The PDK used here is ASAP7 with modified .lib files: the timing, capacitance and power values were changed, while the .lef, .gds and wire RC files are unchanged. All results below are for the modified .lib, and differ from what the original PDK gives.

--- src/rtl/cs_pkg.sv ---
// cs_pkg: shared constants and types for the CS computational system.
//   CS_DATA_W : width of one CS result word Y.
//   CS_WINDOW : length of the sample window feeding the CS result stream.
//   CS_SKIP   : warm-up results produced before the window is full.
//   cs_word_t : one CS result word.
package cs_pkg;

  localparam int CS_DATA_W = 10;
  localparam int CS_WINDOW = 9;
  localparam int CS_SKIP   = CS_WINDOW - 1;

  typedef logic [CS_DATA_W-1:0] cs_word_t;

endpackage

--- src/rtl/cs_fifo_core.sv ---
// cs_fifo_core: first-word-fall-through FIFO storage for cs_result_buffer.
// Ports:
//   clk, reset       : rising-edge clock, synchronous active-high reset.
//   wr_en / wr_data  : write request and word; ignored when full unless a
//                      read happens in the same cycle.
//   rd_en            : advance the head; ignored when empty.
//   rd_data          : word at the read pointer (the FIFO head).
//   count            : occupancy 0..DEPTH.
//   full / empty     : occupancy flags derived from count.
module cs_fifo_core
  import cs_pkg::*;
#(
  parameter int DATA_W = CS_DATA_W,
  parameter int DEPTH  = 8
) (
  input  logic                       clk,
  input  logic                       reset,
  input  logic                       wr_en,
  input  logic [DATA_W-1:0]          wr_data,
  input  logic                       rd_en,
  output logic [DATA_W-1:0]          rd_data,
  output logic [$clog2(DEPTH):0]     count,
  output logic                       full,
  output logic                       empty
);

  localparam int PTR_W = $clog2(DEPTH);
  localparam int CNT_W = PTR_W + 1;

  logic [DATA_W-1:0] mem [DEPTH];
  logic [PTR_W-1:0]  wptr;
  logic [PTR_W-1:0]  rptr;
  logic [CNT_W-1:0]  cnt;
  logic              wr_ok;
  logic              rd_ok;

  assign full  = (cnt == CNT_W'(DEPTH));
  assign empty = (cnt == '0);

  // A write into a full FIFO is legal only when the head is read in the
  // same cycle: wptr equals rptr then, so the slot being freed is reused.
  assign rd_ok = rd_en & ~empty;
  assign wr_ok = wr_en & (~full | rd_ok);

  // Storage is cleared on reset so the head reads 0 until the first write.
  always_ff @(posedge clk) begin
    if (reset) begin
      wptr <= '0;
      rptr <= '0;
      cnt  <= '0;
      for (int i = 0; i < DEPTH; i++) begin
        mem[i] <= '0;
      end
    end else begin
      if (wr_ok) begin
        mem[wptr] <= wr_data;
        wptr      <= wptr + 1'b1;
      end
      if (rd_ok) begin
        rptr <= rptr + 1'b1;
      end
      unique case ({wr_ok, rd_ok})
        2'b10:   cnt <= cnt + 1'b1;
        2'b01:   cnt <= cnt - 1'b1;
        default: cnt <= cnt;
      endcase
    end
  end

  assign rd_data = mem[rptr];
  assign count   = cnt;

endmodule

--- src/rtl/cs_result_buffer.sv ---
// cs_result_buffer: downstream stage of the CS computational system.
// Drops the warm-up results produced while the sample window fills, buffers
// valid results in a FWFT FIFO and hands them out with valid/ready.
// Ports:
//   clk, reset           : rising-edge clock, synchronous active-high reset.
//   in_valid / in_data   : incoming CS result Y.
//   out_valid / out_data : FIFO head; out_ready accepts it.
//   count                : FIFO occupancy 0..DEPTH.
//   warm                 : warm-up done, results are being stored.
//   overflow             : sticky, a result was dropped while full.
// Optional (macro CS_STATS_EN): stat_min / stat_max over all stored words.
module cs_result_buffer
  import cs_pkg::*;
#(
  parameter int DATA_W = CS_DATA_W,
  parameter int DEPTH  = 8,
  parameter int SKIP   = CS_SKIP
) (
  input  logic                   clk,
  input  logic                   reset,
  input  logic                   in_valid,
  input  logic [DATA_W-1:0]      in_data,
  output logic                   out_valid,
  input  logic                   out_ready,
  output logic [DATA_W-1:0]      out_data,
  output logic [$clog2(DEPTH):0] count,
  output logic                   warm,
`ifdef CS_STATS_EN
  output logic [DATA_W-1:0]      stat_min,
  output logic [DATA_W-1:0]      stat_max,
`endif
  output logic                   overflow
);

  localparam int SKIP_W = (SKIP < 1) ? 1 : $clog2(SKIP + 1);

  logic [SKIP_W-1:0] skip_cnt;
  logic              push;
  logic              pop;
  logic              full;
  logic              empty;
  logic              store;

  // The skip counter only counts while still warming up, so it saturates
  // at SKIP; with SKIP=0 it is already warm straight out of reset.
  always_ff @(posedge clk) begin
    if (reset) begin
      skip_cnt <= '0;
    end else if (in_valid && !warm) begin
      skip_cnt <= skip_cnt + 1'b1;
    end
  end

  assign warm  = (skip_cnt == SKIP_W'(SKIP));
  assign push  = in_valid & warm;
  assign pop   = out_valid & out_ready;
  assign store = push & (~full | pop);

  always_ff @(posedge clk) begin
    if (reset) begin
      overflow <= 1'b0;
    end else if (push && full && !pop) begin
      overflow <= 1'b1;
    end
  end

  cs_fifo_core #(
    .DATA_W (DATA_W),
    .DEPTH  (DEPTH)
  ) u_fifo (
    .clk     (clk),
    .reset   (reset),
    .wr_en   (push),
    .wr_data (in_data),
    .rd_en   (pop),
    .rd_data (out_data),
    .count   (count),
    .full    (full),
    .empty   (empty)
  );

  // count is a register, so out_valid carries no combinational input path.
  assign out_valid = ~empty;

`ifdef CS_STATS_EN
  // Only words actually stored count toward the statistics.
  always_ff @(posedge clk) begin
    if (reset) begin
      stat_min <= '1;
      stat_max <= '0;
    end else if (store) begin
      if (in_data < stat_min) stat_min <= in_data;
      if (in_data > stat_max) stat_max <= in_data;
    end
  end
`endif

endmodule
--- config.mk ---
export PLATFORM = asap7
export DESIGN_NAME = cs_result_buffer
export DESIGN_NICKNAME = d
export VERILOG_FILES = /design/src/rtl/cs_pkg.sv /design/src/rtl/cs_fifo_core.sv /design/src/rtl/cs_result_buffer.sv
export SDC_FILE = /design/constraint.sdc
export NUM_CORES = 1
export LEC_CHECK = 0
export BUFFER_PORTS_ARGS = -buffer_cell BUFx4_ASAP7_75t_R
export CAP_MARGIN = 20
export CORE_MARGIN = 0.75
export CORE_UTILIZATION = 60
export CORNER = WC
export CTS_BUF_LIST = BUFx8_ASAP7_75t_R
export CTS_CLUSTER_SIZE = 20
export DETAILED_ROUTE_END_ITERATION = 6
export GPL_TIMING_DRIVEN = 1
export PLACE_DENSITY = 0.87
export SLEW_MARGIN = 20
export SYNTH_ARGS = -nofsm -noshare
export SYNTH_HDL_FRONTEND = slang
export SYNTH_SLANG_ARGS = --single-unit
export WC_NLDM_LIB_FILES = /design/modified/asap7sc7p5t_AO_RVT_SS_nldm_211120.lib /design/modified/asap7sc7p5t_INVBUF_RVT_SS_nldm_220122.lib /design/modified/asap7sc7p5t_OA_RVT_SS_nldm_211120.lib /design/modified/asap7sc7p5t_SIMPLE_RVT_SS_nldm_211120.lib /design/modified/asap7sc7p5t_SEQ_RVT_SS_nldm_220123.lib
--- constraint.sdc ---
# times in ps, capacitances in fF
create_clock -name clk -period 900 [get_ports clk]
set_input_delay 180 -clock clk [delete_from_list [all_inputs] [get_ports clk]]
set_output_delay 180 -clock clk [all_outputs]
set_load 2 [all_outputs]
--- asap7_excerpts/config.mk ---
# Some lines of asap7/config.mk
# The design's config.mk overrides what is set with ?=.
export DONT_USE_CELLS          = *x1p*_ASAP7* *xp*_ASAP7*
export DONT_USE_CELLS          += SDF* ICG*
export IO_PLACER_H             ?= M4
export IO_PLACER_V             ?= M5
export PLACE_DENSITY ?= 0.60
export MIN_ROUTING_LAYER       ?= M2
export MIN_CLK_ROUTING_LAYER   ?= M4
export MAX_ROUTING_LAYER       ?= M7
--- asap7_excerpts/tech.lef ---
# Some lines of asap7/lef/asap7_tech_1x_201209.lef
LAYER M2
  TYPE ROUTING ;
  DIRECTION HORIZONTAL ;
  WIDTH 0.018 ;
  PITCH 0.045 0.036 ;
END M2
LAYER M3
  TYPE ROUTING ;
  DIRECTION VERTICAL ;
  PITCH 0.036 ;
  WIDTH 0.018 ;
END M3
LAYER M4
  TYPE ROUTING ;
  DIRECTION HORIZONTAL ;
  PITCH 0.048 ;
  WIDTH 0.024 ;
END M4
LAYER M5
  TYPE ROUTING ;
  DIRECTION VERTICAL ;
  PITCH 0.048 ;
  WIDTH 0.024 ;
END M5
LAYER M6
  TYPE ROUTING ;
  DIRECTION HORIZONTAL ;
  PITCH 0.064 ;
  WIDTH 0.032 ;
END M6
LAYER M7
  TYPE ROUTING ;
  DIRECTION VERTICAL ;
  PITCH 0.064 ;
  WIDTH 0.032 ;
  TYPE ROUTING ;
  DIRECTION VERTICAL ;
END M7
# Some lines of asap7/lef/asap7sc7p5t_28_R_1x_220121a.lef
SITE asap7sc7p5t
  CLASS CORE ;
  SIZE 0.054 BY 0.270 ;
END asap7sc7p5t
--- asap7_excerpts/setRC.tcl ---
# Some lines of asap7/setRC.tcl
# Resistance in kohm and capacitance in fF, per um of wire. Final timing uses extracted values instead.
set_layer_rc -layer M2 -resistance 4.62311E-02 -capacitance 1.84542E-01
set_layer_rc -layer M3 -resistance 3.63251E-02 -capacitance 1.53955E-01
set_layer_rc -layer M4 -resistance 2.03083E-02 -capacitance 1.89434E-01
set_layer_rc -layer M5 -resistance 1.93005E-02 -capacitance 1.71593E-01
set_layer_rc -layer M6 -resistance 1.18619E-02 -capacitance 1.76146E-01
set_layer_rc -layer M7 -resistance 1.25311E-02 -capacitance 1.47030E-01
set_wire_rc -signal -resistance 3.23151E-02 -capacitance 1.73323E-01
set_wire_rc -clock -resistance 5.13971E-02 -capacitance 1.44549E-01
--- asap7_excerpts/modified/cells.lib ---
/* modified .lib (not the original values) */
/* An excerpt, not the whole library; the values are the modified ones that the flow read. It holds,
   for a selection of cell families, the type with the most instances after synthesis (run 1). It
   also covers part of the worst setup path after layout (run 1). Some of that path's arcs have
   their delay table, with only the index points near the path's slews and loads. Where several
   tables fit an arc's edges, the slowest sets its delay; tables that set no delay on this path are
   left out. The other tables are samples, cut to their first index points. Units and nominal
   conditions, the same in each file, are given once. Everything else is left out. */
/* /design/modified/asap7sc7p5t_AO_RVT_SS_nldm_211120.lib (modified) */
library (asap7sc7p5t_AO_RVT_SS_nldm_211120) {
  delay_model : table_lookup;
  capacitive_load_unit (1,ff);
  leakage_power_unit : "1pW";
  time_unit : "1ps";
  voltage_unit : "1V";
  nom_voltage : 0.63;
  lu_table_template (delay_template_7x7_x1) {
    variable_1 : input_net_transition;
    variable_2 : total_output_net_capacitance;
  }
  power_lut_template (power_template_7x7_x1) {
    variable_1 : input_transition_time;
    variable_2 : total_output_net_capacitance;
  }
  cell (AO21x2_ASAP7_75t_R) {
    area : 0.10206;
    leakage_power () {
      value : 2732.08;
    }
    pin (Y) {
      direction : output;
      function : "(A1 * A2) + (B)";
      max_capacitance : 92.16;
      timing () {
        related_pin : "A1";
        timing_sense : positive_unate;
        timing_type : combinational;
        cell_rise (delay_template_7x7_x1) {
          index_1 ("5, 10");
          index_2 ("1.44, 2.88");
          values ( \
            "28.702, 34.3396", \
            "29.9876, 35.6229" \
          );
        }
      }
      internal_power () {
        related_pin : "B";
        when : "(!A1 * !A2)";
        rise_power (power_template_7x7_x1) {
          index_1 ("5, 10, 20");
          index_2 ("1.44, 2.88, 5.76");
          values ( \
            "0.104818, 0.10947, 0.113248", \
            "0.103406, 0.108002, 0.112045", \
            "0.0998884, 0.104002, 0.108327" \
          );
        }
      }
    }
    pin (A1) {
      direction : input;
      capacitance : 0.468607;
    }
    pin (A2) {
      direction : input;
      capacitance : 0.482014;
    }
    pin (B) {
      direction : input;
      capacitance : 0.482562;
    }
  }
}
/* /design/modified/asap7sc7p5t_INVBUF_RVT_SS_nldm_220122.lib (modified) */
library (asap7sc7p5t_INVBUF_RVT_SS_nldm_211120) {
  lu_table_template (delay_template_7x7_x1) {
    variable_1 : input_net_transition;
    variable_2 : total_output_net_capacitance;
  }
  cell (BUFx2_ASAP7_75t_R) {
    area : 0.0729;
    leakage_power () {
      value : 3696.36;
    }
    pin (Y) {
      direction : output;
      function : "A";
      max_capacitance : 92.16;
    }
    pin (A) {
      direction : input;
      capacitance : 0.430525;
    }
  }
  cell (BUFx3_ASAP7_75t_R) {
    area : 0.08748;
    pin (Y) {
      direction : output;
      function : "A";
      max_capacitance : 92.16;
      timing () {
        related_pin : "A";
        timing_sense : positive_unate;
        timing_type : combinational;
        cell_rise (delay_template_7x7_x1) {
          index_1 ("20, 40");
          index_2 ("11.52, 23.04, 46.08, 92.16");
          values ( \
            "50.7227, 75.7821, 125.628, 225.134", \
            "57.4992, 82.5923, 132.451, 231.966" \
          );
        }
      }
    }
    pin (A) {
      direction : input;
      capacitance : 0.499551;
    }
  }
  cell (INVx1_ASAP7_75t_R) {
    area : 0.04374;
    leakage_power () {
      value : 1477.96;
    }
    pin (Y) {
      direction : output;
      function : "!A";
      max_capacitance : 46.08;
      timing () {
        related_pin : "A";
        timing_sense : negative_unate;
        timing_type : combinational;
        cell_fall (delay_template_7x7_x1) {
          index_1 ("80, 160");
          index_2 ("5.76, 11.52, 23.04");
          values ( \
            "38.0333, 55.4024, 89.4381", \
            "52.4968, 74.2729, 109.154" \
          );
        }
      }
    }
    pin (A) {
      direction : input;
      capacitance : 0.486163;
    }
  }
}
/* /design/modified/asap7sc7p5t_OA_RVT_SS_nldm_211120.lib (modified) */
library (asap7sc7p5t_OA_RVT_SS_nldm_211120) {
  lu_table_template (delay_template_7x7_x1) {
    variable_1 : input_net_transition;
    variable_2 : total_output_net_capacitance;
  }
  cell (OA211x2_ASAP7_75t_R) {
    area : 0.11664;
    leakage_power () {
      value : 3389.53;
    }
    pin (Y) {
      direction : output;
      function : "(A1 * B * C) + (A2 * B * C)";
      max_capacitance : 92.16;
      timing () {
        related_pin : "B";
        timing_sense : positive_unate;
        timing_type : combinational;
        when : "(A1 * A2 * C)";
        cell_fall (delay_template_7x7_x1) {
          index_1 ("40, 80, 160");
          index_2 ("1.44, 2.88, 5.76");
          values ( \
            "47.155, 51.6945, 58.8589", \
            "58.252, 62.6715, 69.7984", \
            "77.0478, 81.9104, 89.3104" \
          );
        }
      }
    }
    pin (A1) {
      direction : input;
      capacitance : 0.389165;
    }
    pin (A2) {
      direction : input;
      capacitance : 0.414007;
    }
    pin (B) {
      direction : input;
      capacitance : 0.31385;
    }
    pin (C) {
      direction : input;
      capacitance : 0.322634;
    }
  }
}
/* /design/modified/asap7sc7p5t_SIMPLE_RVT_SS_nldm_211120.lib (modified) */
library (asap7sc7p5t_SIMPLE_RVT_SS_nldm_211120) {
  lu_table_template (delay_template_7x7_x1) {
    variable_1 : input_net_transition;
    variable_2 : total_output_net_capacitance;
  }
  power_lut_template (power_template_7x7_x1) {
    variable_1 : input_transition_time;
    variable_2 : total_output_net_capacitance;
  }
  cell (AND2x2_ASAP7_75t_R) {
    area : 0.08748;
    leakage_power () {
      value : 3161.84;
    }
    pin (Y) {
      direction : output;
      function : "(A * B)";
      max_capacitance : 92.16;
      timing () {
        related_pin : "A";
        timing_sense : positive_unate;
        timing_type : combinational;
        cell_rise (delay_template_7x7_x1) {
          index_1 ("5, 10");
          index_2 ("1.44, 2.88");
          values ( \
            "22.9486, 27.55", \
            "24.105, 28.7042" \
          );
        }
      }
    }
    pin (A) {
      direction : input;
      capacitance : 0.519095;
    }
    pin (B) {
      direction : input;
      capacitance : 0.56885;
    }
  }
  cell (FAx1_ASAP7_75t_R) {
    area : 0.20412;
    leakage_power () {
      value : 3362.66;
    }
    pin (CON) {
      direction : output;
      function : "(!A * !B) + (!A * !CI) + (!B * !CI)";
      max_capacitance : 46.08;
      timing () {
        related_pin : "A";
        timing_sense : negative_unate;
        timing_type : combinational;
        cell_rise (delay_template_7x7_x1) {
          index_1 ("5, 10, 20");
          index_2 ("0.72, 1.44, 2.88");
          values ( \
            "17.7047, 23.3686, 34.6013", \
            "18.7389, 24.4201, 35.6797", \
            "20.5657, 26.2671, 37.5161" \
          );
        }
      }
    }
    pin (SN) {
      direction : output;
      function : "(A * B * !CI) + (A * !B * CI) + (!A * B * CI) + (!A * !B * !CI)";
      max_capacitance : 46.08;
    }
    pin (A) {
      direction : input;
      capacitance : 1.53009;
    }
    pin (B) {
      direction : input;
      capacitance : 1.67419;
    }
    pin (CI) {
      direction : input;
      capacitance : 1.27045;
    }
  }
  cell (NAND2x1_ASAP7_75t_R) {
    area : 0.08748;
    leakage_power () {
      value : 1193.28;
    }
    pin (Y) {
      direction : output;
      function : "(!A) + (!B)";
      max_capacitance : 46.08;
      timing () {
        related_pin : "A";
        timing_sense : negative_unate;
        timing_type : combinational;
        cell_rise (delay_template_7x7_x1) {
          index_1 ("5, 10");
          index_2 ("0.72, 1.44, 2.88");
          values ( \
            "13.7375, 18.0935, 26.622", \
            "15.2465, 19.6399, 28.2037" \
          );
        }
      }
    }
    pin (A) {
      direction : input;
      capacitance : 0.906401;
    }
    pin (B) {
      direction : input;
      capacitance : 0.905955;
    }
  }
  cell (NOR3x1_ASAP7_75t_R) {
    area : 0.16038;
    leakage_power () {
      value : 2069.61;
    }
    pin (Y) {
      direction : output;
      function : "(!A * !B * !C)";
      max_capacitance : 46.08;
      timing () {
        related_pin : "A";
        timing_sense : negative_unate;
        timing_type : combinational;
        cell_rise (delay_template_7x7_x1) {
          index_1 ("5, 10");
          index_2 ("0.72, 1.44, 2.88");
          values ( \
            "12.7846, 17.2147, 25.8291", \
            "13.765, 18.2431, 26.9042" \
          );
        }
      }
      internal_power () {
        related_pin : "C";
        rise_power (power_template_7x7_x1) {
          index_1 ("5, 10");
          index_2 ("0.72, 1.44");
          values ( \
            "0.505247, 0.505396", \
            "0.503916, 0.50506" \
          );
        }
      }
    }
    pin (A) {
      direction : input;
      capacitance : 1.19955;
    }
    pin (B) {
      direction : input;
      capacitance : 1.16279;
    }
    pin (C) {
      direction : input;
      capacitance : 1.11902;
    }
  }
  cell (OR3x1_ASAP7_75t_R) {
    area : 0.08748;
    leakage_power () {
      value : 1418.05;
    }
    pin (Y) {
      direction : output;
      function : "(A) + (B) + (C)";
      max_capacitance : 46.08;
      timing () {
        related_pin : "C";
        timing_sense : positive_unate;
        timing_type : combinational;
        cell_fall (delay_template_7x7_x1) {
          index_1 ("10, 20");
          index_2 ("0.72, 1.44");
          values ( \
            "24.7986, 27.8951", \
            "25.9223, 29.014" \
          );
        }
      }
    }
    pin (A) {
      direction : input;
      capacitance : 0.444835;
    }
    pin (B) {
      direction : input;
      capacitance : 0.413831;
    }
    pin (C) {
      direction : input;
      capacitance : 0.414253;
    }
  }
  cell (XNOR2x2_ASAP7_75t_R) {
    area : 0.16038;
    leakage_power () {
      value : 3279.96;
    }
    pin (Y) {
      direction : output;
      function : "(A * B) + (!A * !B)";
      max_capacitance : 92.16;
      timing () {
        related_pin : "A";
        timing_sense : positive_unate;
        timing_type : combinational;
        when : "B";
        cell_rise (delay_template_7x7_x1) {
          index_1 ("5, 10, 20");
          index_2 ("1.44, 2.88");
          values ( \
            "27.7143, 32.829", \
            "28.8644, 33.9809", \
            "31.1313, 36.2384" \
          );
        }
      }
    }
    pin (A) {
      direction : input;
      capacitance : 1.04654;
    }
    pin (B) {
      direction : input;
      capacitance : 0.996198;
    }
  }
}
/* /design/modified/asap7sc7p5t_SEQ_RVT_SS_nldm_220123.lib (modified) */
library (asap7sc7p5t_SEQ_RVT_SS_nldm_220123) {
  lu_table_template (delay_template_7x7) {
    variable_1 : input_net_transition;
    variable_2 : total_output_net_capacitance;
  }
  power_lut_template (passive_power_template_7x1) {
    variable_1 : input_transition_time;
  }
  cell (DFFHQNx1_ASAP7_75t_R) {
    area : 0.2916;
    leakage_power () {
      value : 5194.6;
    }
    pin (QN) {
      direction : output;
      function : "IQN";
      max_capacitance : 46.08;
      timing () {
        related_pin : "CLK";
        timing_sense : non_unate;
        timing_type : rising_edge;
        cell_rise (delay_template_7x7) {
          index_1 ("20, 40, 80");
          index_2 ("0.72, 1.44, 2.88");
          values ( \
            "63.2236, 69.71, 80.3463", \
            "69.0026, 75.4885, 86.1245", \
            "77.7835, 84.2943, 94.9331" \
          );
        }
      }
    }
    pin (CLK) {
      direction : input;
      capacitance : 0.401974;
      internal_power () {
        when : "(!D * !QN)";
        fall_power (passive_power_template_7x1) {
          index_1 ("5, 10");
          values ( \
            "0.361042, 0.359359" \
          );
        }
      }
    }
    pin (D) {
      direction : input;
      capacitance : 0.472253;
    }
    ff (IQN,IQNN) {
      clocked_on : "CLK";
      next_state : "!D";
    }
  }
}
(results with the modified .lib)
Cells and area after synthesis (run 1), for the excerpt's cell types:

Instances and area
* DFFHQNx1: number 98, total area 28.577 sq um
* NOR3x1: number 60, total area 9.623 sq um
* AO21x2: number 50, total area 5.103 sq um
* INVx1: number 50, total area 2.187 sq um
* NAND2x1: number 36, total area 3.149 sq um
* OA211x2: number 32, total area 3.732 sq um
* BUFx2: number 22, total area 1.604 sq um
* OR3x1: number 15, total area 1.312 sq um
* AND2x2: number 8, total area 0.700 sq um
* BUFx3: number 6, total area 0.525 sq um
* XNOR2x2: number 3, total area 0.481 sq um
* FAx1: number 1, total area 0.204 sq um
* other types (23): number 144, total area 17.540 sq um
* total: number 525, total area 74.737 sq um

Cell delays on the worst setup path of the routed design (run 1):

Extracted parasitics: loads include the wires, and delays are computed at the effective capacitance, not at the whole load.

* kind: flip-flop to output port
* clock arrival at the launching flip-flop: 76.2 ps

Arcs
* DFFHQNx1: timing arc CLK->QN, transitions rise->rise, wire delay to the input 0.0 ps, input slew 26.3 ps, output load 0.55 fF, cell delay 63.6 ps
* BUFx3: timing arc A->Y, transitions rise->rise, wire delay to the input 0.0 ps, input slew 21.1 ps, output load 27.93 fF, cell delay 81.1 ps
* INVx1: timing arc A->Y, transitions rise->fall, wire delay to the input 1.7 ps, input slew 152.0 ps, output load 16.17 fF, cell delay 85.3 ps
* OA211x2: timing arc B->Y, transitions fall->fall, wire delay to the input 2.7 ps, input slew 118.7 ps, output load 0.55 fF, cell delay 64.5 ps
* OR3x1: timing arc C->Y, transitions fall->fall, wire delay to the input 0.1 ps, input slew 16.1 ps, output load 1.22 fF, cell delay 27.6 ps
* OA21x2: timing arc B->Y, transitions fall->fall, wire delay to the input 0.3 ps, input slew 14.1 ps, output load 1.11 fF, cell delay 19.8 ps
* BUFx4: timing arc A->Y, transitions fall->fall, wire delay to the input 0.2 ps, input slew 13.2 ps, output load 2.25 fF, cell delay 41.6 ps

* arrival time: 464.7 ps
* required time: 720.0 ps
* setup slack: 255.3 ps

(results with the modified .lib)
==> results by stage, run 1 <==
Yosys:
- Summing every instance area after synthesis gives 74.74 µm².
- Synthesis produced a netlist with a net count of 540.
- The total of warnings raised by yosys is 1.
- Of the synthesized area, sequential elements account for 0.3824.
- A synthesized cell averages 0.1424 µm².
- The number of cells produced by synthesis is 525.
- The unique cell type count in the Yosys netlist is 35.
- The synthesis-stage register bit count is 98.

Pwr:
- The total leakage power is 1722 nW.
- The maximum ir drop on the vdd rail is 1550 µV.
- In this run the power density over the cells is 2484 mW/mm².

STA:
- Timing would allow up to 1551 MHz.
- Setup repair after global routing left no endpoint under its margin.
- The final critical-path share of the clock period is 0.7164.
- The headroom to the max-slew limit is 0.3846.
- The count of endpoints failing hold in the final timing report is 0.
- The setup clock skew after layout is 4.894 ps.
- The number of slew-limit violations in the final report came to 0.
- The transition at the pin with the smallest max-transition slack is 196.9 ps.
- The number of endpoints failing setup at the final stage is 0.
- Setup total negative slack on the finished layout was measured at 0 ps.
- After layout, the minimum clock period comes to 644.7 ps.

Clock tree:
- Counting the buffers created by CTS gives 9.
- After clock tree synthesis, the clock-pin slew on the worst setup and hold paths is 26 ps.
- For this design, the sink count on the clock tree is 98.
- After clock tree synthesis, the repair step resized 0 gates.
- After clock tree synthesis, the setup repair step added 0 buffers.
- The TritonCTS clock tree is done.
- The maximum clock path buffer count is 2.
- In this run the clock root is driven by a BUFx8_ASAP7_75t_R.
- The H-tree was split into 3 levels.
- For the worst-skew pair, the clock arrives at the later sink with an insertion delay of 78 ps.
- For this design, the CTS-stage hold fixing added 0 buffers.

Place:
- The final weighted congestion of routability-driven global placement is 0.5429.
- In this run, placement finished with an instance count of 598.
- The total of buffers placed on input and output ports is 30.
- The detailed placer's ending HPWL is 856.9 µm.

Worst setup path:
- Walking the worst path, the cells encountered are BUFx3 > INVx1 > OA211x2 > OR3x1 > OA21x2 > BUFx4.
- STA puts the critical path data required time at 720 ps.
- STA classifies the critical path endpoint as a primary output.
- The worst setup path is launched from a flip-flop.
- The cell at the slowest stage of the critical path is INVx1_ASAP7_75t_R.
- The source of the worst register-to-register timing path is u_fifo.count[2].
- In this run the worst path has a maximum fanout of 41.
- The total buffers and inverters traversed by the critical path is 3.
- The kind of cell adding the most delay to the critical path is buffers and inverters.
- The setup path with the least slack is of type reg2out.
- The highest cell delay on the worst timing path is 85 ps.
- The arrival time of data at the critical path endpoint is 465 ps.

Floorplan:
- The die covers 160.3 µm².
- The initial core utilization is 0.6069.
- The x dimension of the die is 12.66 µm.
- The core footprint is 123.1 µm².
- The I/O pin count is 31.
- The floorplan step set the die height to 12.66 µm.
- The floorplan has 41 rows.

Global routing:
- The first global-routing pass estimated 2073 µm of wire.
- The via count of the first global-routing pass is 4395.
- The overall track demand over capacity in global routing is 0.09901.
- The sum of overflow across all layers after global routing is 0.
- The largest net degree at the start of global routing is 43.

Detailed routing:
- The first TritonRoute pass finished after 4 iterations.
- The length of routed wiring on M2 is 486 µm.
- The routed via count is 4698.
- Summed over all layers, the routed wires come to 1270 µm.
- The M3 layer wire length in the routed design is 660 µm.
- After detailed routing, the number of vias per cell comes to 7.627.
- After detailed routing, the number of remaining DRC violations is 0.
- In this run the remaining antenna-violating nets after routing total 0.
- After detailed routing, the M4 layer carries 95 µm of wire.
- The number of DRC markers after the initial detailed-route iteration is 70.
- The mean routed wirelength per cell is 2.062 µm.

Layout:
- The filler cell count is 604.
- The count of cells in the finished layout, fillers not included, comes to 616.
- The fraction of final layout cells sized beyond drive strength 1 is 0.3596.
- The area overhead of the layout relative to synthesis is 4.955%.
- The total inserted antenna cells is 0.
- The net total in the final layout is 544.

Job:
- Across the run, the number of max-cap violations was 0.

Worst hold path:
- The start point of the worst hold path is u_fifo.mem[0][0].
- In this run the worst hold path is classified as reg2reg.

Status:
- The run finished with clean final reports.
[worst reg2reg max path: stages (launching register included)]
cell and delay [ps]:
DFFHQNx1_ASAP7_75t_R 101, NAND3x2_ASAP7_75t_R 47, OR3x2_ASAP7_75t_R 35, AND5x2_ASAP7_75t_R 105
NOR3x1_ASAP7_75t_R 51, AO21x2_ASAP7_75t_R 45
[per-stage QoR]
| step | hold WS, ps | area (µm²) | setup WS, ps | total power, mW | utilization |
|---|---|---|---|---|---|
| after floorplan | 74.01 | 74.74 | 469.7 | 0.1320 | - |
| after global placement | 76.30 | 75.33 | 316.1 | 0.1428 | 0.6118 |
| after detailed placement | 78.78 | 75.77 | 326.6 | 0.1447 | 0.6153 |
| after CTS | 78.83 | 77.86 | 256.8 | 0.1951 | 0.6323 |
| after global routing | 81.33 | 78.44 | 237.7 | 0.2012 | 0.6370 |
| final | 78.31 | 78.44 | 255.3 | 0.1949 | 0.6370 |
[path summary, 6_finish.rpt]
kind | endpoint | slack, ps | cells past startpoint
max | out_data[9] | 255 | 6
min | u_fifo.mem[0][0] | 78 | 2
max reg2reg | u_fifo.mem[2][1] | 512 | 5
min reg2reg | u_fifo.mem[0][0] | 78 | 2
[state kept, by name, summed over array words and instances (netlist names), named ones only]
register	cells
u_fifo.mem	80
skip_cnt	4
u_fifo.count	4
u_fifo.rptr	3
u_fifo.wptr	3
overflow	1
[placed cells by master (no fill, tap or decap), types with 2 or more instances in the layout]
cell type | synthesis | routed
AND2x2_ASAP7_75t_R | 8 | 8
XNOR2x2_ASAP7_75t_R | 3 | 3
DFFHQNx1_ASAP7_75t_R | 98 | 97
AND4x1_ASAP7_75t_R | 3 | 3
OAI21x1_ASAP7_75t_R | 24 | 24
OR3x1_ASAP7_75t_R | 15 | 15
AO22x1_ASAP7_75t_R | 10 | 10
NOR2x1_ASAP7_75t_R | 6 | 6
BUFx8_ASAP7_75t_R | 0 | 9
XOR2x2_ASAP7_75t_R | 2 | 2
AOI21x1_ASAP7_75t_R | 2 | 2
NAND2x1_ASAP7_75t_R | 36 | 36
OA21x2_ASAP7_75t_R | 24 | 24
OR2x2_ASAP7_75t_R | 12 | 12
INVx3_ASAP7_75t_R | 0 | 3
INVx1_ASAP7_75t_R | 50 | 52
OR5x1_ASAP7_75t_R | 2 | 2
AO21x2_ASAP7_75t_R | 50 | 50
NOR3x1_ASAP7_75t_R | 60 | 60
AO21x1_ASAP7_75t_R | 23 | 23
AND3x1_ASAP7_75t_R | 7 | 7
OA211x2_ASAP7_75t_R | 32 | 32
OR4x1_ASAP7_75t_R | 2 | 2
BUFx6f_ASAP7_75t_R | 2 | 3
AND5x2_ASAP7_75t_R | 6 | 6
BUFx4_ASAP7_75t_R | 1 | 29
BUFx3_ASAP7_75t_R | 6 | 2
[report_power, final]
part	switching [mW]	internal, mW	total (mW)
logic	0.0267	0.0257	0.0537
registers	0.00391	0.0842	0.0885
clock network	0.0322	0.0204	0.0527
[area by class of cell]
| class | instances | area (µm²) | share of cell area |
|---|---|---|---|
| Multi-Input combinational cell | 333 | 38.91 | 0.4961 |
| Tap cell | 82 | 2.391 | 0.03048 |
| Inverter | 50 | 2.187 | 0.02788 |
| Clock buffer | 9 | 1.575 | 0.02007 |
| Sequential cell | 98 | 28.59 | 0.3645 |
| Timing Repair Buffer | 37 | 4.272 | 0.05446 |
| Clock inverter | 7 | 0.5103 | 0.006506 |
[cell families after synthesis]
| group | count (synthesis) | synth area share |
|---|---|---|
| flip-flops | 98 | 0.3824 |
| adder cells (fa/ha/maj) | 1 | 0.002731 |
| AO/OA/AOI/OAI | 166 | 0.2384 |
| XOR/XNOR | 5 | 0.01073 |
| buffers and inverters | 94 | 0.09696 |
| AND/OR/NAND/NOR | 161 | 0.2688 |
[cell usage after synthesis]
cell type | n | area, µm²
AND2x2_ASAP7_75t_R | 8 | 0.6998
AND3x1_ASAP7_75t_R | 7 | 0.6124
AND4x1_ASAP7_75t_R | 3 | 0.3062
AND4x2_ASAP7_75t_R | 1 | 0.1166
AND5x1_ASAP7_75t_R | 1 | 0.1166
AND5x2_ASAP7_75t_R | 6 | 1.750
AO21x1_ASAP7_75t_R | 23 | 2.012
AO21x2_ASAP7_75t_R | 50 | 5.103
AO22x1_ASAP7_75t_R | 10 | 1.312
AOI211x1_ASAP7_75t_R | 1 | 0.1750
AOI21x1_ASAP7_75t_R | 2 | 0.2333
BUFx12f_ASAP7_75t_R | 7 | 1.837
BUFx2_ASAP7_75t_R | 22 | 1.604
BUFx3_ASAP7_75t_R | 6 | 0.5249
BUFx4_ASAP7_75t_R | 1 | 0.1021
BUFx4f_ASAP7_75t_R | 1 | 0.1166
BUFx5_ASAP7_75t_R | 5 | 0.5832
BUFx6f_ASAP7_75t_R | 2 | 0.2916
DFFHQNx1_ASAP7_75t_R | 98 | 28.58
FAx1_ASAP7_75t_R | 1 | 0.2041
INVx1_ASAP7_75t_R | 50 | 2.187
NAND2x1_ASAP7_75t_R | 36 | 3.149
NAND3x2_ASAP7_75t_R | 1 | 0.2916
NOR2x1_ASAP7_75t_R | 6 | 0.5249
NOR3x1_ASAP7_75t_R | 60 | 9.623
OA211x2_ASAP7_75t_R | 32 | 3.732
OA21x2_ASAP7_75t_R | 24 | 2.449
OAI21x1_ASAP7_75t_R | 24 | 2.799
OR2x2_ASAP7_75t_R | 12 | 1.050
OR3x1_ASAP7_75t_R | 15 | 1.312
OR3x2_ASAP7_75t_R | 1 | 0.1021
OR4x1_ASAP7_75t_R | 2 | 0.2041
OR5x1_ASAP7_75t_R | 2 | 0.2333
XNOR2x2_ASAP7_75t_R | 3 | 0.4811
XOR2x2_ASAP7_75t_R | 2 | 0.3208
[routing by layer]
layer / up-vias / global-route usage / part of all wire
M6: 0 / 0 / 0
M5: 0 / 0.03302 / 0.022
M7: - / 0 / 0
M3: 212 / 0.2046 / 0.52
M4: 22 / 0.01999 / 0.075
M1: 1821 / - / -
M2: 2643 / 0.2248 / 0.38
(Power assumes the default switching activity.)
==> run 2, diff against run 1 <==
Settings changed: ABC_AREA from default to 1, PLACE_DENSITY 0.87 to 0.88.
Clock period 900 ps to 647 ps, I/O delays scaled along.
(results with the modified .lib)
==> run 2 against run 1 <==
Register-to-register slack got worse by 240 ps. Wire length is 6.5% higher. Sequential power grew 34%. Critical endpoint is now out_data[6]. Worst hold slack got worse by 19 ps. Die area fell by 7.3%. Critical path depth rose by 1.
==> results by stage, run 2 <==
Floorplan:
- The core footprint is 112.0 µm² (was 123.1 µm²).
- The area enclosed by the die boundary is 148.6 µm² (was 160.3 µm²).
- The I/O pin count is 31 (unchanged).
- The x dimension of the die is 12.19 µm (was 12.66 µm).
- The standard-cell row count is 39 (was 41).
- The die span in y is 12.19 µm (was 12.66 µm).
- The initial core utilization is 0.6120 (was 0.6069).

Global routing:
- The largest net degree at the start of global routing is 41 (was 43).
- The overall track demand over capacity in global routing is 0.1127 (was 0.09901).
- The global-route wire length before repair was 2176 µm (was 2073 µm).
- The sum of overflow across all layers after global routing was 0 (unchanged).
- The via count of the first global-routing pass was 4543 (was 4395).

Yosys:
- The share of the synthesized area in the top cell type is 0.4168 (was 0.3824).
- Top post-synthesis cells by area: DFFHQNx1_ASAP7_75t_R, OAI21x1_ASAP7_75t_R, AO21x1_ASAP7_75t_R, OAI22x1_ASAP7_75t_R, OR3x1_ASAP7_75t_R (was DFFHQNx1_ASAP7_75t_R, NOR3x1_ASAP7_75t_R, AO21x2_ASAP7_75t_R, OA211x2_ASAP7_75t_R, NAND2x1_ASAP7_75t_R).
- The share of synthesized registers carrying an async set or reset is 0 (unchanged).
- The most common cell in the synthesized netlist was DFFHQNx1_ASAP7_75t_R (unchanged).
- The post-synth design cell area came to 68.56 µm² (was 74.74 µm²).
- The synthesis-stage register bit count is 98 (unchanged).
- The unique cell type count in the Yosys netlist came to 23 (was 35).
- The per-instance average area after synthesis is 0.1313 µm² (was 0.1424 µm²).
- The number of cells produced by synthesis was 522 (was 525).
- The most used flip-flop cell after synthesis was DFFHQNx1_ASAP7_75t_R (unchanged).
- The total of warnings raised by yosys was 1 (unchanged).
- The number of nets in the synthesized netlist is 537 (was 540).
- The portion of the post-synthesis area used by sequential elements was 0.4168 (was 0.3824).
- Top post-synthesis cells by count: DFFHQNx1_ASAP7_75t_R, OAI21x1_ASAP7_75t_R, AO21x1_ASAP7_75t_R, OR3x1_ASAP7_75t_R, INVx1_ASAP7_75t_R (was DFFHQNx1_ASAP7_75t_R, NOR3x1_ASAP7_75t_R, AO21x2_ASAP7_75t_R, INVx1_ASAP7_75t_R, NAND2x1_ASAP7_75t_R).
- The biggest area consumer among synthesized cells is DFFHQNx1_ASAP7_75t_R (unchanged).

Clock tree:
- The clock-pin slew reported for the worst setup and hold paths after clock tree synthesis is 26 ps (about the same).
- The number of hold buffers added after cts came to 0 (unchanged).
- The total number of clock tree sinks is 98 (unchanged).
- The H-tree depth is 3 (unchanged).
- The number of buffers added by the clock tree synthesis step came to 9 (unchanged).
- The maximum clock path buffer count is 2 (unchanged).
- The clock network latency to the later pin of the worst-skew pair is 76 ps (was 78 ps).
- The cell at the root of the clock tree is BUFx8_ASAP7_75t_R (unchanged).
- The count of instances resized after the clock tree is built came to 0 (unchanged).
- The number of buffers inserted to repair setup after CTS is 0 (unchanged).
- The TritonCTS clock tree is done (unchanged).

Worst setup path:
- The startpoint-to-endpoint class of the critical path is reg2out (unchanged).
- The category of the worst setup path capture point is a primary output (unchanged).
- The worst path required time is 518 ps (was 720 ps).
- The cell at the slowest stage of the critical path is DFFHQNx2_ASAP7_75t_R (was INVx1_ASAP7_75t_R).
- The kind of cell adding the most delay to the critical path is buffers and inverters (unchanged).
- The most used cell along the critical path is AO21x1_ASAP7_75t_R.
- The peak fanout along the critical path was 40 (was 41).
- The highest cell delay on the worst timing path is 78 ps (was 85 ps).
- The arrival time of data at the critical path endpoint is 410 ps (was 465 ps).
- The total buffers and inverters traversed by the critical path came to 3 (unchanged).
- The critical path launch point type was a flip-flop (unchanged).
- CP cell instances: BUFx3 > AO21x1 > AO21x1 > NAND2x1 > OAI22x1 > INVx1 > BUFx4 (was BUFx3 > INVx1 > OA211x2 > OR3x1 > OA21x2 > BUFx4).

Pwr:
- The total power density per cell area was 3715 mW/mm² (was 2484 mW/mm²).
- The combinational share of power is 0.294 (was 0.275).
- The part of the total power dissipated in sequential elements is 0.438 (was 0.454).
- The internal power contribution is 177.4 µW (was 130.3 µW).
- The net switching share of the total power is 0.3428 (was 0.3227).
- The total leakage power is 1561 nW (was 1722 nW).
- The clock network fraction of total power is 0.268 (was 0.270).
- The post-layout total power was 272.3 µW (was 194.9 µW).
- The maximum ir drop on the vdd rail was 1729 µV (was 1550 µV).
- The net switching power figure is 93.36 µW (was 62.89 µW).

Detailed routing:
- The length of routed M4 wiring is 154 µm (was 95 µm).
- The detailed-router iteration count before antenna repair is 4 (unchanged).
- The via count normalized by instance count is 7.913 (was 7.627).
- The number of DRC markers after the initial detailed-route iteration was 97 (was 70).
- The mean routed wirelength per cell is 2.213 µm (was 2.062 µm).
- The M3 layer wire length in the routed design is 683 µm (was 660 µm).
- The number of nets with antenna violations after routing is 0 (unchanged).
- The routed via count is 4835 (was 4698).
- The length of routed wiring on M2 is 487 µm (was 486 µm).
- The number of design rule violations left after detail routing is 0 (unchanged).
- The routed wire length is 1352 µm (was 1270 µm).

Worst hold path:
- The kind of path behind the tightest hold check is reg2reg (unchanged).

STA:
- The setup clock skew after layout was 4.136 ps (was 4.894 ps).
- The aggregate negative setup slack is 0 ps (unchanged).
- The number of endpoints failing setup at the final stage is 0 (unchanged).
- The count of endpoints failing hold in the final timing report is 0 (unchanged).
- The number of slew-limit violations in the final report is 0 (unchanged).
- The clock period could shrink to 539.6 ps.
- Dividing the final minimum period by the clock period gives 0.8341.
- The headroom to the max-slew limit came to 0.2916 (was 0.3846).
- Unrepaired setup endpoints after global routing: no (unchanged).
- The transition at the pin with the smallest max-transition slack was 226.7 ps (was 196.9 ps).
- For this run, the top clock speed supported by timing is 1853 MHz.
- The worst hold slack across all endpoints is 58.88 ps (was 78.31 ps).

Layout:
- The flip-flop count of the largest register, all copies and words added was 80 (unchanged).
- The utilization after layout was 0.6544 (was 0.6370).
- The fraction of final layout cells sized beyond drive strength 1 is 0.1220 (was 0.3596).
- The total inserted antenna cells is 0 (unchanged).
- The non-filler instance count after layout came to 611 (was 616).
- The net total in the final layout came to 543 (was 544).
- The filler cell count is 541 (was 604).
- The most common cell after layout, fill and taps aside is DFFHQNx1_ASAP7_75t_R (unchanged).
- The area overhead of the layout relative to synthesis was 6.933% (was 4.955%).
- Highest-count cells in the layout ignoring fill and taps: DFFHQNx1_ASAP7_75t_R, OAI21x1_ASAP7_75t_R, AO21x1_ASAP7_75t_R (was DFFHQNx1_ASAP7_75t_R, NOR3x1_ASAP7_75t_R, INVx1_ASAP7_75t_R).
- The register with the most flip-flops is u_fifo.mem (unchanged).

Place:
- The detailed placer's ending HPWL is 849.1 µm (was 856.9 µm).
- The final weighted congestion of routability-driven global placement is 0.5551 (was 0.5429).
- The total of buffers placed on input and output ports is 30 (unchanged).
- The placed cell count was 593 (was 598).

Status:
- Run status: complete, no violations (unchanged).

Job:
- The max capacitance violation total is 0 (unchanged).
[run 2: per-stage QoR]
stage,instance area [µm²],setup WS [ps]
after floorplan,68.56,284.4
after global placement,70.92,193.7
after detailed placement,70.92,189.6
after CTS,73.02,105.6
after global routing,73.31,98.14
final,73.31,107.4
[run 2: layout make-up]
class                           instances  area (µm²)  area share
Clock buffer                            9       1.575     0.02148
Clock inverter                          7      0.5249    0.007160
Tap cell                               78       2.274     0.03103
Inverter                               48       2.143     0.02924
Multi-Input combinational cell        336       34.58      0.4718
Sequential cell                        98       28.59      0.3900
Timing Repair Buffer                   35       3.616     0.04932
[run 2: logic make-up (layout without fill, tap and decap cells)]
group / Yosys count / in the layout / share of synthesized area
adder cells (fa/ha/maj): 1 / 1 / 0.002977
AO/OA/AOI/OAI: 193 / 193 / 0.3103
AND/OR/NAND/NOR: 142 / 142 / 0.1912
flip-flops: 98 / 98 / 0.4168
buffers and inverters: 88 / 99 / 0.07869
[run 2: layer usage]
| layer | vias to the layer above | GRT usage | part of all wire |
|---|---|---|---|
| M7 | - | 0 | 0 |
| M6 | 0 | 0 | 0 |
| M5 | 0 | 0.02798 | 0.019 |
| M4 | 29 | 0.02514 | 0.11 |
| M3 | 334 | 0.2384 | 0.51 |
| M2 | 2632 | 0.2553 | 0.36 |
| M1 | 1840 | - | - |
[run 2: worst register-to-register path: stages (launching register included)]
cell and delay, ps:
DFFHQNx1_ASAP7_75t_R 95, NAND2x2_ASAP7_75t_R 32, NOR2x1_ASAP7_75t_R 35, OR3x1_ASAP7_75t_R 90, OR3x1_ASAP7_75t_R 45, NAND2x2_ASAP7_75t_R 47
OAI21x1_ASAP7_75t_R 23
[run 2: worst paths after layout]
kind / start / end / slack, ps / cells past startpoint
max: flip-flop / out_data[6] / 107 / 7
min: u_fifo.mem[6][7] / u_fifo.mem[6][7] / 59 / 1
max reg2reg: u_fifo.count[2] / u_fifo.mem[4][8] / 275 / 6
min reg2reg: u_fifo.mem[6][7] / u_fifo.mem[6][7] / 59 / 1
[run 2: power groups by stage]
stage / Combinational (mW) / Sequential, mW / Clock (mW)
after detailed placement: 0.0781 / 0.123 / 0
after global routing: 0.0844 / 0.119 / 0.0773
after global placement: 0.0772 / 0.123 / 0
final: 0.0801 / 0.119 / 0.0730
after floorplan: 0.0633 / 0.123 / 0
after CTS: 0.0782 / 0.119 / 0.0727
==> run 3, diff against run 2 <==
Clock period 647 ps to 542 ps, I/O delays scaled along.
(results with the modified .lib)
==> run 3 against run 2 <==
Sequential power increased by 19%. First-iteration DRC count decreased by 40%. Clock-buffer cell count increased by 3. Via count decreased by 0.95%. Sequential share of layout area decreased by 0.28 points. Global-route usage decreased by 0.085 points. Largest cell class unchanged.
==> results by stage, run 3 (same netlist as run 2, synthesis figures left out) <==
Clock tree:
- The H-tree depth is 3 (unchanged).
- The number of buffers added by the clock tree synthesis step is 9 (unchanged).
- The TritonCTS clock tree is done (unchanged).
- The total number of clock tree sinks is 98 (unchanged).
- The cell at the root of the clock tree was BUFx8_ASAP7_75t_R (unchanged).
- The number of buffers inserted to repair setup after CTS was 0 (unchanged).
- The clock network latency to the later pin of the worst-skew pair came to 78 ps (was 76 ps).
- The count of instances resized after the clock tree is built is 0 (unchanged).
- The number of hold buffers added after cts was 0 (unchanged).
- The maximum clock path buffer count came to 2 (unchanged).
- The clock-pin slew reported for the worst setup and hold paths after clock tree synthesis is 26 ps (about the same).

STA:
- Counting I/O delays and the setup requirement, the final critical path takes 518.6 ps.
- The number of endpoints failing setup at the final stage is 0 (unchanged).
- The setup clock skew after layout is 5.040 ps (was 4.136 ps).
- Static timing analysis puts the maximum clock frequency at 1928 MHz.
- Unrepaired setup endpoints after global routing: no (unchanged).
- The aggregate negative setup slack was 0 ps (unchanged).
- The transition at the pin with the smallest max-transition slack is 217.9 ps (was 226.7 ps).
- The number of slew-limit violations in the final report came to 0 (unchanged).
- In the finished design, the share of the clock period the worst path needs comes to 0.9569.
- The headroom to the max-slew limit is 0.3189 (was 0.2916).
- The count of endpoints failing hold in the final timing report came to 0 (unchanged).

Floorplan:
- The initial core utilization came to 0.6120 (unchanged).
- The standard-cell row count was 39 (unchanged).
- The x dimension of the die is 12.19 µm (unchanged).
- The die span in y is 12.19 µm (unchanged).
- The core footprint is 112.0 µm² (unchanged).
- The I/O pin count is 31 (unchanged).
- The area enclosed by the die boundary was 148.6 µm² (unchanged).

Pwr:
- The maximum ir drop on the vdd rail is 2395 µV (was 1729 µV).
- The total leakage power came to 1581 nW (was 1561 nW).
- The total power density per cell area was 4505 mW/mm² (was 3715 mW/mm²).
- The post-layout total power came to 332.7 µW (was 272.3 µW).

Job:
- The max capacitance violation total is 0 (unchanged).

Layout:
- The net total in the final layout is 546 (was 543).
- The area overhead of the layout relative to synthesis is 7.720% (was 6.933%).
- The final standard cell area without fillers came to 73.85 µm² (was 73.31 µm²).
- The fraction of final layout cells sized beyond drive strength 1 was 0.1287 (was 0.1220).
- The total inserted antenna cells is 0 (unchanged).
- Highest-count cells in the layout ignoring fill and taps: DFFHQNx1_ASAP7_75t_R, OAI21x1_ASAP7_75t_R, AO21x1_ASAP7_75t_R (unchanged).
- The most common cell after layout, fill and taps aside is DFFHQNx1_ASAP7_75t_R (unchanged).
- The register with the most flip-flops is u_fifo.mem (unchanged).
- The flip-flop count of the largest register, all copies and words added came to 80 (unchanged).

Worst setup path:
- The arrival time of data at the critical path endpoint was 410 ps (about the same).
- The peak fanout along the critical path is 40 (unchanged).
- CP cell instances: BUFx3 > AO21x1 > AO21x1 > NAND2x1 > OAI22x1 > INVx1 > BUFx4 (unchanged).
- The startpoint-to-endpoint class of the critical path is reg2out (unchanged).
- The cell at the slowest stage of the critical path is DFFHQNx2_ASAP7_75t_R (unchanged).
- The most used cell along the critical path is AO21x1_ASAP7_75t_R (unchanged).
- The total buffers and inverters traversed by the critical path is 3 (unchanged).
- The category of the worst setup path capture point was a primary output (unchanged).
- The kind of cell adding the most delay to the critical path is buffers and inverters (unchanged).
- The critical path launch point type was a flip-flop (unchanged).
- The highest cell delay on the worst timing path is 80 ps (was 78 ps).
- The worst path required time came to 434 ps (was 518 ps).

Detailed routing:
- The number of nets with antenna violations after routing is 0 (unchanged).
- The via count normalized by instance count is 7.800 (was 7.913).
- The detailed-router iteration count before antenna repair came to 4 (unchanged).
- The mean routed wirelength per cell is 2.125 µm (was 2.213 µm).
- The number of DRC markers after the initial detailed-route iteration was 58 (was 97).
- The routed via count is 4789 (was 4835).
- The routed wire length is 1305 µm (was 1352 µm).
- The number of design rule violations left after detail routing is 0 (unchanged).

Global routing:
- The global-route wire length before repair is 2167 µm (was 2176 µm).
- The M3 routing resource usage after global routing was 0.2405 (was 0.2384).
- The overall track demand over capacity in global routing is 0.1118 (was 0.1127).
- The largest net degree at the start of global routing came to 41 (unchanged).
- The global-route layer with the greatest usage is M2 (unchanged).
- The M2 demand-to-capacity share in global routing is 0.2481 (was 0.2553).
- The via count of the first global-routing pass is 4476 (was 4543).
- The routing usage on M4 was 0.02728 (was 0.02514).
- The sum of overflow across all layers after global routing is 0 (unchanged).

Worst hold path:
- The kind of path behind the tightest hold check was reg2reg (unchanged).

Place:
- The placed cell area was 71.41 µm² (was 70.92 µm²).
- The total of buffers placed on input and output ports is 30 (unchanged).
- The final weighted congestion of routability-driven global placement came to 0.5740 (was 0.5551).
- The detailed placer's ending HPWL is 859.3 µm (was 849.1 µm).

Status:
- Run status: complete, no violations (unchanged).
run 3: changes by cell type in the layout (fill, tap and decap cells not counted), sizes merged:
| cell | change |
|---|---|
| INV | -3 |
| BUF | +6 |
run 3: final timing paths:
kind	startpoint	end	slack [ps]	depth (start not counted)
hold reg to reg	u_fifo.mem[1][4]	u_fifo.mem[1][4]	59	1
hold / removal	u_fifo.mem[1][4]	u_fifo.mem[1][4]	59	1
setup reg to reg	u_fifo.count[2]	u_fifo.mem[6][3]	190	6
setup / recovery	flip-flop	out_data[7]	23	7
run 3: through the flow:
step                      setup slack, ps  instances  hold WS, ps    util
after floorplan                     200.4        522        57.80       -
after global placement              120.2        598        59.02  0.6375
after detailed placement            117.0        598        59.58  0.6375
after CTS                           31.60        614        59.55  0.6592
after global routing                12.43        614        58.59  0.6592
final                               23.36        614        58.99  0.6592
run 3: area by class of cell:
class                   count  area [µm²]
clock inverters             4      0.3353
fillers                   530       38.17
multi-input cells         336       34.58
flip-flops and latches     98       28.59
inverters                  48       2.143
well taps                  78       2.274
repair buffers             38       3.820
clock buffers              12       2.100
run 3: routing by layer:
| layer | wire length [µm] | part of all wire |
|---|---|---|
| M7 | 0 | 0 |
| M5 | 29 | 0.022 |
| M6 | 0 | 0 |
| M3 | 683 | 0.52 |
| M4 | 142 | 0.11 |
| M2 | 450 | 0.34 |
run 3: power by group:
part / internal (mW) / total (mW) / switching [mW] / leakage [nW]
combinational: 0.0383 / 0.0943 / 0.0550 / 1090
clock: 0.0428 / 0.0959 / 0.0531 / 88.7
sequential: 0.139 / 0.142 / 0.00279 / 406
